$ cat config.mk
export PLATFORM = ihp-sg13g2
export DESIGN_NAME = ap_ctrl_perf_monitor
export DESIGN_NICKNAME = d
export VERILOG_FILES = /design/src/rtl/ap_ctrl_perf_monitor.sv
export SDC_FILE = /design/constraint.sdc
export NUM_CORES = 2
export LEC_CHECK = 0
export ABC_AREA = 1
export BUFFER_PORTS_ARGS = -buffer_cell sg13g2_buf_2
export CORE_UTILIZATION = 50
export DETAILED_ROUTE_END_ITERATION = 16
export PLACE_DENSITY_LB_ADDON = 0.12
export SYNTH_ARGS = -nofsm -noshare
export SYNTH_HDL_FRONTEND = slang
export SYNTH_SLANG_ARGS = --single-unit
$ cat constraint.sdc
create_clock -name clock -period 5.1 [get_ports clock]
set_input_delay 0.255 -clock clock [delete_from_list [all_inputs] [get_ports clock]]
set_output_delay 0.255 -clock clock [all_outputs]
set_load 0.01 [all_outputs]
$ cat src/rtl/ap_ctrl_perf_monitor.sv
// ---------------------------------------------------------------------------
// ap_ctrl_perf_monitor
//   Per-channel performance monitor for HLS kernels using the ap_ctrl_chain
//   handshake. Each channel tracks transaction count, latency (last/min/max),
//   initiation interval, output-stall cycles and busy cycles. All statistics
//   saturate at 2^CNT_W-1, and sat_flags records which ones have reached
//   that ceiling. Statistics are read back through a one-cycle registered
//   read port.
//
// Parameters
//   NUM_CH  monitored channels (1..16)
//   CNT_W   statistic width (8..48)
//
// Ports
//   clock        sole clock, rising edge
//   reset_n      asynchronous active-low reset
//   clear        synchronous statistics clear (FSMs and running counters kept)
//   ap_start     per-channel ap_start
//   ap_ready     per-channel ap_ready
//   ap_done      per-channel ap_done
//   ap_continue  per-channel ap_continue (tie high for ap_ctrl_hs kernels)
//   rd_en        read request; data returned on the next cycle
//   rd_ch        channel index for the read (out-of-range reads return 0)
//   rd_sel       0 txn_count, 1 last_lat, 2 min_lat, 3 max_lat, 4 last_ii,
//                5 stall_total, 6 busy_total, 7 sat_flags (zero-extended)
//   rd_valid     read data valid
//   rd_data      read data
//   busy         channel FSM is not in IDLE
// ---------------------------------------------------------------------------
module ap_ctrl_perf_monitor #(
  parameter int NUM_CH = 4,
  parameter int CNT_W  = 32
) (
  input  logic              clock,
  input  logic              reset_n,
  input  logic              clear,
  input  logic [NUM_CH-1:0] ap_start,
  input  logic [NUM_CH-1:0] ap_ready,
  input  logic [NUM_CH-1:0] ap_done,
  input  logic [NUM_CH-1:0] ap_continue,
  input  logic              rd_en,
  input  logic [3:0]        rd_ch,
  input  logic [2:0]        rd_sel,
  output logic              rd_valid,
  output logic [CNT_W-1:0]  rd_data,
  output logic [NUM_CH-1:0] busy
);

  localparam logic [CNT_W-1:0] CNT_MAX = '1;
  localparam logic [CNT_W-1:0] CNT_ONE = CNT_W'(1);

  typedef enum logic [1:0] {
    IDLE      = 2'd0,
    RUN       = 2'd1,
    DONE_WAIT = 2'd2
  } state_t;

  // Every statistic of every channel, indexed by [channel][rd_sel].
  logic [CNT_W-1:0] stat_bus [NUM_CH][8];
  logic [CNT_W-1:0] rd_mux;

  function automatic logic [CNT_W-1:0] sat_inc(input logic [CNT_W-1:0] v);
    return (v == CNT_MAX) ? v : v + CNT_ONE;
  endfunction

  for (genvar g = 0; g < NUM_CH; g++) begin : g_ch
    state_t           state_q, state_d;
    logic [CNT_W-1:0] lat_cnt, ii_cnt;
    logic [CNT_W-1:0] txn_count, last_lat, min_lat, max_lat;
    logic [CNT_W-1:0] last_ii, stall_total, busy_total;
    logic [6:0]       sat_flags, sat_set;
    logic [CNT_W-1:0] done_lat;
    logic             busy_ch, done_evt, stall_evt, ready_evt, ii_evt;

    // State register.
    // NOTE: sequential state uses non-blocking assignments so every register
    // samples pre-edge values regardless of block evaluation order.
    always_ff @(posedge clock or negedge reset_n) begin
      if (!reset_n) state_q <= IDLE;
      else          state_q <= state_d;
    end

    // Next-state logic. A start coinciding with done is a zero-latency
    // (combinational) transaction and exits exactly like a RUN completion.
    // NOTE: the default assignment first keeps this block free of latches.
    always_comb begin
      state_d = state_q;
      case (state_q)
        IDLE: begin
          if (ap_start[g]) begin
            if (ap_done[g]) state_d = ap_continue[g] ? IDLE : DONE_WAIT;
            else            state_d = RUN;
          end
        end
        RUN:       if (ap_done[g]) state_d = ap_continue[g] ? IDLE : DONE_WAIT;
        DONE_WAIT: if (ap_continue[g]) state_d = IDLE;
        default:   state_d = IDLE;
      endcase
    end

    // Output / event decode.
    always_comb begin
      busy_ch   = (state_q != IDLE);
      done_evt  = ap_done[g] && ((state_q == RUN) || (state_q == IDLE && ap_start[g]));
      done_lat  = (state_q == RUN) ? lat_cnt : '0;
      stall_evt = (state_q == DONE_WAIT) && !ap_continue[g];
      ready_evt = ap_start[g] && ap_ready[g];
      // ii_cnt is zero only before the first ready event of this channel.
      ii_evt    = ready_evt && (ii_cnt != '0);

      // A flag bit sets when its statistic is written with the ceiling value.
      sat_set    = '0;
      sat_set[0] = done_evt && (txn_count >= CNT_MAX - CNT_ONE);
      sat_set[1] = done_evt && (done_lat == CNT_MAX);
      sat_set[2] = done_evt && (done_lat == CNT_MAX) && (min_lat == CNT_MAX);
      sat_set[3] = done_evt && (done_lat == CNT_MAX);
      sat_set[4] = ii_evt && (ii_cnt == CNT_MAX);
      sat_set[5] = stall_evt && (stall_total >= CNT_MAX - CNT_ONE);
      sat_set[6] = busy_ch && (busy_total >= CNT_MAX - CNT_ONE);
    end

    // Running counters: not affected by clear, so in-flight latency and the
    // interval in progress stay correct across a statistics clear.
    always_ff @(posedge clock or negedge reset_n) begin
      if (!reset_n) begin
        lat_cnt <= '0;
        ii_cnt  <= '0;
      end else begin
        if (state_q == IDLE && ap_start[g])     lat_cnt <= CNT_ONE;
        else if (state_q == RUN && !ap_done[g]) lat_cnt <= sat_inc(lat_cnt);

        if (ready_evt)            ii_cnt <= CNT_ONE;
        else if (ii_cnt != '0)    ii_cnt <= sat_inc(ii_cnt);
      end
    end

    // Statistics. Clear has priority over any update in the same cycle.
    always_ff @(posedge clock or negedge reset_n) begin
      if (!reset_n) begin
        txn_count   <= '0;
        last_lat    <= '0;
        min_lat     <= CNT_MAX;
        max_lat     <= '0;
        last_ii     <= '0;
        stall_total <= '0;
        busy_total  <= '0;
        sat_flags   <= '0;
      end else if (clear) begin
        txn_count   <= '0;
        last_lat    <= '0;
        min_lat     <= CNT_MAX;
        max_lat     <= '0;
        last_ii     <= '0;
        stall_total <= '0;
        busy_total  <= '0;
        sat_flags   <= '0;
      end else begin
        if (done_evt) begin
          txn_count <= sat_inc(txn_count);
          last_lat  <= done_lat;
          if (done_lat < min_lat) min_lat <= done_lat;
          if (done_lat > max_lat) max_lat <= done_lat;
        end
        if (ii_evt)    last_ii     <= ii_cnt;
        if (stall_evt) stall_total <= sat_inc(stall_total);
        if (busy_ch)   busy_total  <= sat_inc(busy_total);
        sat_flags <= sat_flags | sat_set;
      end
    end

    assign busy[g]        = busy_ch;
    assign stat_bus[g][0] = txn_count;
    assign stat_bus[g][1] = last_lat;
    assign stat_bus[g][2] = min_lat;
    assign stat_bus[g][3] = max_lat;
    assign stat_bus[g][4] = last_ii;
    assign stat_bus[g][5] = stall_total;
    assign stat_bus[g][6] = busy_total;
    assign stat_bus[g][7] = {{(CNT_W-7){1'b0}}, sat_flags};
  end

  // Read select; channels beyond NUM_CH fall through to zero.
  always_comb begin
    rd_mux = '0;
    for (int c = 0; c < NUM_CH; c++) begin
      if (rd_ch == 4'(c)) rd_mux = stat_bus[c][rd_sel];
    end
  end

  // Registered read port: sampling before this edge's statistic updates
  // means a read coinciding with an update returns the pre-update value.
  always_ff @(posedge clock or negedge reset_n) begin
    if (!reset_n) begin
      rd_valid <= 1'b0;
      rd_data  <= '0;
    end else begin
      rd_valid <= rd_en;
      rd_data  <= rd_en ? rd_mux : '0;
    end
  end

endmodule

$ cat ihp-sg13g2_excerpts/config.mk
# Excerpt of ihp-sg13g2/config.mk
# A value set with ?= is a default, which the design's own settings replace.
export DONT_USE_CELLS += \
sg13g2_lgcp_1 \
sg13g2_sighold \
sg13g2_slgcp_1 \
sg13g2_dfrbp_2
export IO_PLACER_V ?= Metal2
export IO_PLACER_H ?= Metal3
export CORE_MARGIN ?= 17.5
export PLACE_DENSITY ?= 0.65
export MIN_ROUTING_LAYER    ?= Metal2
export MAX_ROUTING_LAYER    ?= Metal5
$ cat ihp-sg13g2_excerpts/tech.lef
# Excerpt of ihp-sg13g2/lef/sg13g2_tech.lef
LAYER Metal2
  TYPE ROUTING ;
  DIRECTION VERTICAL ;
  PITCH 0.48 ;
  WIDTH 0.20 ;
END Metal2
LAYER Metal3
  TYPE ROUTING ;
  DIRECTION HORIZONTAL ;
  PITCH 0.42 ;
  WIDTH 0.20 ;
END Metal3
LAYER Metal4
  TYPE ROUTING ;
  DIRECTION VERTICAL ;
  PITCH 0.48 ;
  WIDTH 0.20 ;
END Metal4
LAYER Metal5
  TYPE ROUTING ;
  DIRECTION HORIZONTAL ;
  PITCH 0.42 ;
  WIDTH 0.20 ;
END Metal5
# Excerpt of ihp-sg13g2/lef/sg13g2_stdcell.lef
SITE CoreSite
  CLASS CORE ;
  SIZE 0.48 BY 3.78 ;
END CoreSite
$ cat ihp-sg13g2_excerpts/setRC.tcl
# Excerpt of ihp-sg13g2/setRC.tcl
# kohm/um and pF/um, for estimates until the routed wires are extracted.
set_layer_rc -layer Metal2 -resistance 2.53519E-03 -capacitance 1.69121E-04
set_layer_rc -layer Metal3 -resistance 1.54329E-03 -capacitance 1.82832E-04
set_layer_rc -layer Metal4 -resistance 6.31424E-04 -capacitance 1.66454E-04
set_layer_rc -layer Metal5 -resistance 6.84051E-04 -capacitance 8.57431E-05
set_wire_rc -signal -resistance 2.07259E-03 -capacitance 1.73072E-04
set_wire_rc -clock -resistance 2.48603E-03 -capacitance 1.44812E-04
$ cat ihp-sg13g2_excerpts/cells.lib
/* An excerpt, not the whole library; the values are those that the flow read. It holds, for a
   selection of cell families, the type with the most instances after synthesis. Some cells of the
   worst setup path after synthesis are included. Some of that path's arcs have their delay table,
   with only the index points near the path's slews and loads. Further tables are examples, with
   their first few index points only. Other cells, attributes and tables are omitted. */
/* ihp-sg13g2/lib/sg13g2_stdcell_typ_1p20V_25C.lib */
library (sg13g2_stdcell_typ_1p20V_25C) {
  delay_model : table_lookup;
  capacitive_load_unit (1,pf);
  leakage_power_unit : "1pW";
  time_unit : "1ns";
  voltage_unit : "1V";
  nom_temperature : 25;
  nom_voltage : 1.2;
  operating_conditions (sg13g2_stdcell_typ_1p20V_25C) {
    process : 1;
    temperature : 25;
    voltage : 1.2;
  }
  lu_table_template (TIMING_DELAY_7x7ds1) {
    variable_1 : input_net_transition;
    variable_2 : total_output_net_capacitance;
  }
  power_lut_template (passive_POWER_7x1ds1) {
    variable_1 : input_transition_time;
  }
  cell (sg13g2_buf_16) {
    area : 45.36;
    pin (X) {
      direction : "output";
      function : "A";
      timing () {
        related_pin : "A";
        timing_sense : positive_unate;
        timing_type : combinational;
        cell_fall (TIMING_DELAY_7x7ds1) {
          index_1 ("0.0186, 0.0966, 0.174");
          index_2 ("0.001, 0.3744, 0.624");
          values ( \
            "0.0631229, 0.12956, 0.165312", \
            "0.100157, 0.167888, 0.203552", \
            "0.124746, 0.194519, 0.230303" \
          );
        }
      }
    }
    pin (A) {
      direction : "input";
      capacitance : 0.0170499;
    }
  }
  cell (sg13g2_buf_4) {
    area : 14.5152;
    pin (X) {
      direction : "output";
      function : "A";
      timing () {
        related_pin : "A";
        timing_sense : positive_unate;
        timing_type : combinational;
        cell_fall (TIMING_DELAY_7x7ds1) {
          index_1 ("0.0186, 0.0966");
          index_2 ("0.001, 0.0936");
          values ( \
            "0.0624446, 0.126646", \
            "0.0998451, 0.165055" \
          );
        }
      }
    }
    pin (A) {
      direction : "input";
      capacitance : 0.00370215;
    }
  }
  cell (sg13g2_dfrbpq_1) {
    area : 48.9888;
    cell_leakage_power : 510.516;
    pin (Q) {
      direction : "output";
      function : "IQ";
      timing () {
        related_pin : "CLK";
        timing_sense : non_unate;
        timing_type : rising_edge;
        cell_rise (TIMING_DELAY_7x7ds1) {
          index_1 ("0.0186, 0.0966, 0.174");
          index_2 ("0.001, 0.0234, 0.039");
          values ( \
            "0.156312, 0.221556, 0.264872", \
            "0.193883, 0.259702, 0.303134", \
            "0.219552, 0.28525, 0.328671" \
          );
        }
      }
    }
    pin (CLK) {
      direction : "input";
      capacitance : 0.00276968;
      internal_power () {
        rise_power (passive_POWER_7x1ds1) {
          index_1 ("0.0186, 0.0966, 0.174");
          values ( \
            "0.0110468, 0.0106605, 0.0106869" \
          );
        }
      }
    }
    pin (D) {
      direction : "input";
      capacitance : 0.00141962;
    }
    pin (RESET_B) {
      direction : "input";
      capacitance : 0.00508666;
    }
    ff (IQ,IQN) {
      clear : "RESET_B'";
      clocked_on : "CLK";
      next_state : "D";
    }
  }
  cell (sg13g2_inv_1) {
    area : 5.4432;
    cell_leakage_power : 63.0032;
    pin (Y) {
      direction : "output";
      function : "!(A)";
    }
    pin (A) {
      direction : "input";
      capacitance : 0.00286745;
    }
  }
  cell (sg13g2_nand2_1) {
    area : 7.2576;
    cell_leakage_power : 81.2456;
    pin (Y) {
      direction : "output";
      function : "!(A*B)";
      timing () {
        related_pin : "A";
        timing_sense : negative_unate;
        timing_type : combinational;
        cell_rise (TIMING_DELAY_7x7ds1) {
          index_1 ("0.0186, 0.0966, 0.174");
          index_2 ("0.001, 0.0234, 0.039");
          values ( \
            "0.022718, 0.0868603, 0.130096", \
            "0.0437056, 0.129513, 0.174291", \
            "0.0541793, 0.163308, 0.213434" \
          );
        }
      }
    }
    pin (A) {
      direction : "input";
      capacitance : 0.00288593;
    }
    pin (B) {
      direction : "input";
      capacitance : 0.00297812;
    }
  }
  cell (sg13g2_nand2_2) {
    area : 10.8864;
    pin (Y) {
      direction : "output";
      function : "!(A*B)";
      timing () {
        related_pin : "A";
        timing_sense : negative_unate;
        timing_type : combinational;
        cell_rise (TIMING_DELAY_7x7ds1) {
          index_1 ("0.0186, 0.0966");
          index_2 ("0.001, 0.0468, 0.078");
          values ( \
            "0.0204448, 0.0866931, 0.130066", \
            "0.0389719, 0.129352, 0.17423" \
          );
        }
      }
    }
    pin (A) {
      direction : "input";
      capacitance : 0.00559162;
    }
    pin (B) {
      direction : "input";
      capacitance : 0.00571313;
    }
  }
  cell (sg13g2_nand3_1) {
    area : 9.072;
    pin (Y) {
      direction : "output";
      function : "!(A*B*C)";
      timing () {
        related_pin : "A";
        timing_sense : negative_unate;
        timing_type : combinational;
        cell_fall (TIMING_DELAY_7x7ds1) {
          index_1 ("0.0186, 0.0966");
          index_2 ("0.001, 0.0234");
          values ( \
            "0.0439296, 0.180243", \
            "0.0694206, 0.217081" \
          );
        }
      }
    }
    pin (A) {
      direction : "input";
      capacitance : 0.00287977;
    }
    pin (B) {
      direction : "input";
      capacitance : 0.00300949;
    }
    pin (C) {
      direction : "input";
      capacitance : 0.00297917;
    }
  }
  cell (sg13g2_nor2_1) {
    area : 7.2576;
    cell_leakage_power : 82.9235;
    pin (Y) {
      direction : "output";
      function : "!(A+B)";
    }
    pin (A) {
      direction : "input";
      capacitance : 0.00304068;
    }
    pin (B) {
      direction : "input";
      capacitance : 0.00291906;
    }
  }
  cell (sg13g2_nor3_2) {
    area : 16.3296;
    pin (Y) {
      direction : "output";
      function : "!(A+B+C)";
      timing () {
        related_pin : "C";
        timing_sense : negative_unate;
        timing_type : combinational;
        cell_rise (TIMING_DELAY_7x7ds1) {
          index_1 ("0.0186, 0.0966");
          index_2 ("0.001, 0.0468");
          values ( \
            "0.0462979, 0.253526", \
            "0.0695274, 0.282839" \
          );
        }
      }
    }
    pin (A) {
      direction : "input";
      capacitance : 0.00575969;
    }
    pin (B) {
      direction : "input";
      capacitance : 0.0057518;
    }
    pin (C) {
      direction : "input";
      capacitance : 0.00557185;
    }
  }
  cell (sg13g2_o21ai_1) {
    area : 9.072;
    cell_leakage_power : 126.64;
    pin (Y) {
      direction : "output";
      function : "!((A1+A2)*B1)";
    }
    pin (A1) {
      direction : "input";
      capacitance : 0.00337155;
    }
    pin (A2) {
      direction : "input";
      capacitance : 0.0033406;
    }
    pin (B1) {
      direction : "input";
      capacitance : 0.00320963;
    }
  }
}
### Cells and area after synthesis, for the excerpt's cell types

Cells by type
* inv_1: count 1318, total area 7174.1 µm²
* dfrbpq_1: count 1221, total area 59815.3 µm²
* nand2_1: count 1200, total area 8709.1 µm²
* nor2_1: count 1003, total area 7279.4 µm²
* o21ai_1: count 985, total area 8935.9 µm²
* nand3_1: count 480, total area 4354.6 µm²
* nand2_2: count 79, total area 860.0 µm²
* buf_4: count 53, total area 769.3 µm²
* nor3_2: count 31, total area 506.2 µm²
* buf_16: count 7, total area 317.5 µm²
* types not in the excerpt (28): count 3039, total area 28588.1 µm²
* total: count 9416, total area 127309.6 µm²

### Slew, load and delay along the worst setup path after synthesis

Ideal clock, no wire load.

* path type: register -> register
* clock arrival at the launching flip-flop: 0.0000 ns

Arcs
* dfrbpq_1: pins CLK -> Q, edges rise -> rise, slew at the input 0.0000 ns, load 0.0087 pF, arc delay 0.1698 ns, arrival at the output 0.1698 ns
* buf_8: pins A -> X, edges rise -> rise, slew at the input 0.0467 ns, load 0.0150 pF, arc delay 0.0750 ns, arrival at the output 0.2448 ns
* nand2_2: pins B -> Y, edges rise -> fall, slew at the input 0.0224 ns, load 0.0142 pF, arc delay 0.0636 ns, arrival at the output 0.3084 ns
* nor3_2: pins C -> Y, edges fall -> rise, slew at the input 0.0600 ns, load 0.0058 pF, arc delay 0.0808 ns, arrival at the output 0.3891 ns
* nand4_1: pins A -> Y, edges rise -> fall, slew at the input 0.0789 ns, load 0.0036 pF, arc delay 0.0983 ns, arrival at the output 0.4874 ns
* buf_4: pins A -> X, edges fall -> fall, slew at the input 0.0855 ns, load 0.0142 pF, arc delay 0.1038 ns, arrival at the output 0.5913 ns
* nor3_2: pins C -> Y, edges fall -> rise, slew at the input 0.0282 ns, load 0.0058 pF, arc delay 0.0710 ns, arrival at the output 0.6623 ns
* nand4_1: pins A -> Y, edges rise -> fall, slew at the input 0.0760 ns, load 0.0036 pF, arc delay 0.0973 ns, arrival at the output 0.7596 ns
* buf_4: pins A -> X, edges fall -> fall, slew at the input 0.0851 ns, load 0.0142 pF, arc delay 0.1036 ns, arrival at the output 0.8632 ns
* nor3_2: pins C -> Y, edges fall -> rise, slew at the input 0.0282 ns, load 0.0058 pF, arc delay 0.0710 ns, arrival at the output 0.9343 ns
* nand4_1: pins A -> Y, edges rise -> fall, slew at the input 0.0760 ns, load 0.0036 pF, arc delay 0.0973 ns, arrival at the output 1.0316 ns
* buf_4: pins A -> X, edges fall -> fall, slew at the input 0.0851 ns, load 0.0142 pF, arc delay 0.1036 ns, arrival at the output 1.1352 ns
* nor3_2: pins C -> Y, edges fall -> rise, slew at the input 0.0282 ns, load 0.0058 pF, arc delay 0.0710 ns, arrival at the output 1.2063 ns
* nand4_1: pins A -> Y, edges rise -> fall, slew at the input 0.0760 ns, load 0.0036 pF, arc delay 0.0973 ns, arrival at the output 1.3036 ns
* buf_4: pins A -> X, edges fall -> fall, slew at the input 0.0851 ns, load 0.0142 pF, arc delay 0.1036 ns, arrival at the output 1.4072 ns
* nor3_2: pins C -> Y, edges fall -> rise, slew at the input 0.0282 ns, load 0.0058 pF, arc delay 0.0710 ns, arrival at the output 1.4782 ns
* nand4_1: pins A -> Y, edges rise -> fall, slew at the input 0.0754 ns, load 0.0036 pF, arc delay 0.0971 ns, arrival at the output 1.5754 ns
* buf_4: pins A -> X, edges fall -> fall, slew at the input 0.0851 ns, load 0.0142 pF, arc delay 0.1036 ns, arrival at the output 1.6789 ns
* nor3_2: pins C -> Y, edges fall -> rise, slew at the input 0.0282 ns, load 0.0117 pF, arc delay 0.0976 ns, arrival at the output 1.7765 ns
* nand4_1: pins A -> Y, edges rise -> fall, slew at the input 0.1110 ns, load 0.0057 pF, arc delay 0.1260 ns, arrival at the output 1.9026 ns
* nand2_1: pins A -> Y, edges fall -> rise, slew at the input 0.1112 ns, load 0.0029 pF, arc delay 0.0534 ns, arrival at the output 1.9559 ns
* nand3_1: pins A -> Y, edges rise -> fall, slew at the input 0.0490 ns, load 0.0036 pF, arc delay 0.0699 ns, arrival at the output 2.0258 ns
* buf_4: pins A -> X, edges fall -> fall, slew at the input 0.0592 ns, load 0.0503 pF, arc delay 0.1163 ns, arrival at the output 2.1422 ns
* buf_16: pins A -> X, edges fall -> fall, slew at the input 0.0531 ns, load 0.0550 pF, arc delay 0.0892 ns, arrival at the output 2.2313 ns
* nand2_2: pins A -> Y, edges fall -> rise, slew at the input 0.0273 ns, load 0.0014 pF, arc delay 0.0231 ns, arrival at the output 2.2545 ns

* arrival: 2.2545 ns
* data required time: 4.9817 ns
* path slack: 2.7272 ns

==> metrics.txt <==
largest net degree at the start of global routing 17; class of the worst hold path in -> reg; # IOs 64; status finished with violations; Worst setup endpoint g_ch[3].ii_cnt[8]; ranking of synthesized cells by area dfrbpq_1 47%, o21ai_1 7.0%, nand2_1 6.8%; final setup vio count 0; Seq pwr share 0.561; TritonCTS clock tree done; Initial Utilization 0.5025; DRT Pass-1 Iters 5; VDD IR-drop max 0.004820 V; clock skew 17.72 ps; synth cell count leaders 1318 x inv_1, 1221 x dfrbpq_1, 1200 x nand2_1; Tot GR Track Use 0.1405; most common cell in the netlist inv_1; DRC 0; CP max stage delay 300 ps; Final nets 9691; Avg WL per Cell 33.54 um; Tapcells 0; area share of the largest cell type after synthesis 0.4698; Reg2Reg Depth 18; aggregate negative setup slack 0 ps; vias post-DR 66580; Inserted Clock Buffers 202; FILL cells 14480; root buf cell buf_16; Worst Path Arrival approximately 3800 ps; maximum clock insertion buffer count 4; CP Launch Point g_ch[3].ii_cnt[0]; crit share post-route 0.6861; Overall Power 24.20 mW; Yosys cell types 38; DIE AREA roughly 290000 um^2; Area Overhead vs Synth 7.204%; Synth Warn # 1; reg2reg start g_ch[3].ii_cnt[0]; Post-Syn Area 127300 um^2; failing checks fanout limit; Die H 539.6 um; syn nets approximately 9400; worst setup path class reg -> reg; FP Rows 133; vias in the first global route ~64000; flip-flop and latch count after synthesis 1221; CP cell instances nand2_2 -> nor3_2 -> nand4_1 -> nor3_2 -> nand4_1 -> nor3_2 -> nand4_1 -> nor3_2 -> nand4_1 -> nor3_2 -> nand4_1 -> nor3_2 -> nand4_1 -> nand2_1 -> nand3_1 -> buf_1 -> buf_1 -> nand2_2; Final ANT Viol Nets 0; Avg Vias per Cell 6.885; CTS sink count 1221; Max Freq around 290 MHz; RSZ-0062 raised after global routing false; core area ~250000 um^2; post-CTS sizing 0; Lkg Pwr between 7000 and 8000 nW; Post-CTS Setup Inserts 0; final RePlAce weighted congestion 0.5395; multi-input logic area 53320 um^2; switching share of power 0.1836; leading area contributor after synthesis dfrbpq_1; Critical Path End Type flop; ant diodes 0; port bufs 63; Reg-to-Reg End g_ch[3].ii_cnt[8]; Placed Cells 9446; drt first-iter violations 5059; grt ovf 0; post-layout util 0.5387; sw power 4.444 mW; Main synth FF type dfrbpq_1; initial antenna violation count 3; DP HPWL roughly 260000 um; combinational share of power 0.065; internal power 19.75 mW; final wirelength 324400 um; CP max FO 8; layout cell share with drive strength beyond 1 0.04560; Period minus WS final 3499 ps; Mapped Cells 9416; clock-pin transition on the worst setup and hold timing paths 20 ps; Die Wd between 500 and 600 um; Max Cap Viol 0; max-fanout violation count 1; Clk pwr share 0.374; startpoint types flop; Layout Cells excl Fill around 9700; register area 59820 um^2; Seq/Total Area, Yosys 0.4698; worst-skew pair later-pin latency 440 ps; pwr/cell area 177.3 nW/um^2; first-pass GRT wire length 478300 um; Avg Inst Size Synth 13.52 um^2; r2r setup slk 1600 ps; Worst Tran Pin Value 1080 ps; max_slew headroom 0.5692; CP required 5400 ps; count of pins over their slew limit 0; Worst path slowest cell nand3_1; Final Hold Viols 0; CTS H-Tree Depth 5; Post-CTS Hold Buffers 14
-- final cells by class --
type / instances / area share
Clock buffer: 210 / 0.06963
Timing Repair Buffer: 868 / 0.04810
Multi-Input combinational cell: 6039 / 0.3906
Inverter: 1332 / 0.05339
Sequential cell: 1221 / 0.4382
-- kinds of logic after synthesis --
family,share of synthesized area
XOR/XNOR,0.001710
AND/OR/NAND/NOR,0.2642
AO/OA/AOI/OAI,0.1519
buffers and inverters,0.1114
flip-flops,0.4698
multiplexers,0.0009976
-- sequential cells by signal, summed over array words and instances (netlist names), 128 cells and up --
register,count
g_ch.last_lat,128
g_ch.min_lat,128
g_ch.stall_total,128
g_ch.last_ii,128
g_ch.max_lat,128
g_ch.ii_cnt,128
g_ch.lat_cnt,128
g_ch.txn_count,128
g_ch.busy_total,128
-- metrics by stage --
step | area [um^2] | setup slack (ps) | hold slack [ps]
floorplan | 127300 | 2727 | 262.3
global placement | 126800 | 1759 | 277.5
detailed placement | 126800 | 1644 | 279.9
CTS | 136500 | 1623 | 0.5930
global route | 136500 | 1255 | 6.444
finish | 136500 | 1601 | 94.21
-- placed cells by master (no fill, tap or decap), types with 82 or more instances in the layout --
cell and instances:
a22oi_1 182, buf_1 784, o21ai_1 985, nand2b_1 101, buf_16 209, nor4_1 139
nand3_1 480, inv_1 1318, nand2_1 1200, a221oi_1 82, a21oi_1 759, nor2_1 1003
nor3_1 516, dfrbpq_1 1221, nand4_1 214
-- critical path, delay by kind of cell, from the launching register on --
kind | cells | cell delay (ps)
and+or+nand+nor | 16 | 2740
buffers and inverters | 2 | 440
DFF | 1 | 200
-- routing by layer --
layer | up-vias | track usage | wire (um)
Metal5 | - | 0.003705 | 2772
Metal1 | 32410 | - | -
Metal4 | 78 | 0.004769 | 18280
Metal3 | 2507 | 0.2358 | 151200
Metal2 | 31590 | 0.3245 | 152100
-- worst min-delay path by stage --
stage | startpoint | slack, ps | end | depth (start not counted)
after floorplan | g_ch[0].stall_total[6] | 260 | g_ch[0].stall_total[6] | 1
after global placement | g_ch[3].ii_cnt[13] | 280 | g_ch[3].last_ii[13] | 2
after detailed placement | g_ch[3].lat_cnt[1] | 280 | g_ch[3].lat_cnt[1] | 2
after CTS | ap_ready[0] | 0.6 | g_ch[0].ii_cnt[0] | 3
after global routing | ap_ready[0] | 6 | g_ch[0].ii_cnt[0] | 3
final | ap_ready[0] | 90 | g_ch[0].ii_cnt[0] | 3
-- power groups by stage --
stage,sequential (mW),clock (mW),combinational (mW)
floorplan,13.5,0,1.05
global route,13.6,9.42,1.74
detailed placement,13.7,0,1.54
global placement,13.7,0,1.52
CTS,13.6,9.05,1.55
finish,13.6,9.06,1.57
No activity file was read; power rests on OpenSTA's default activity.
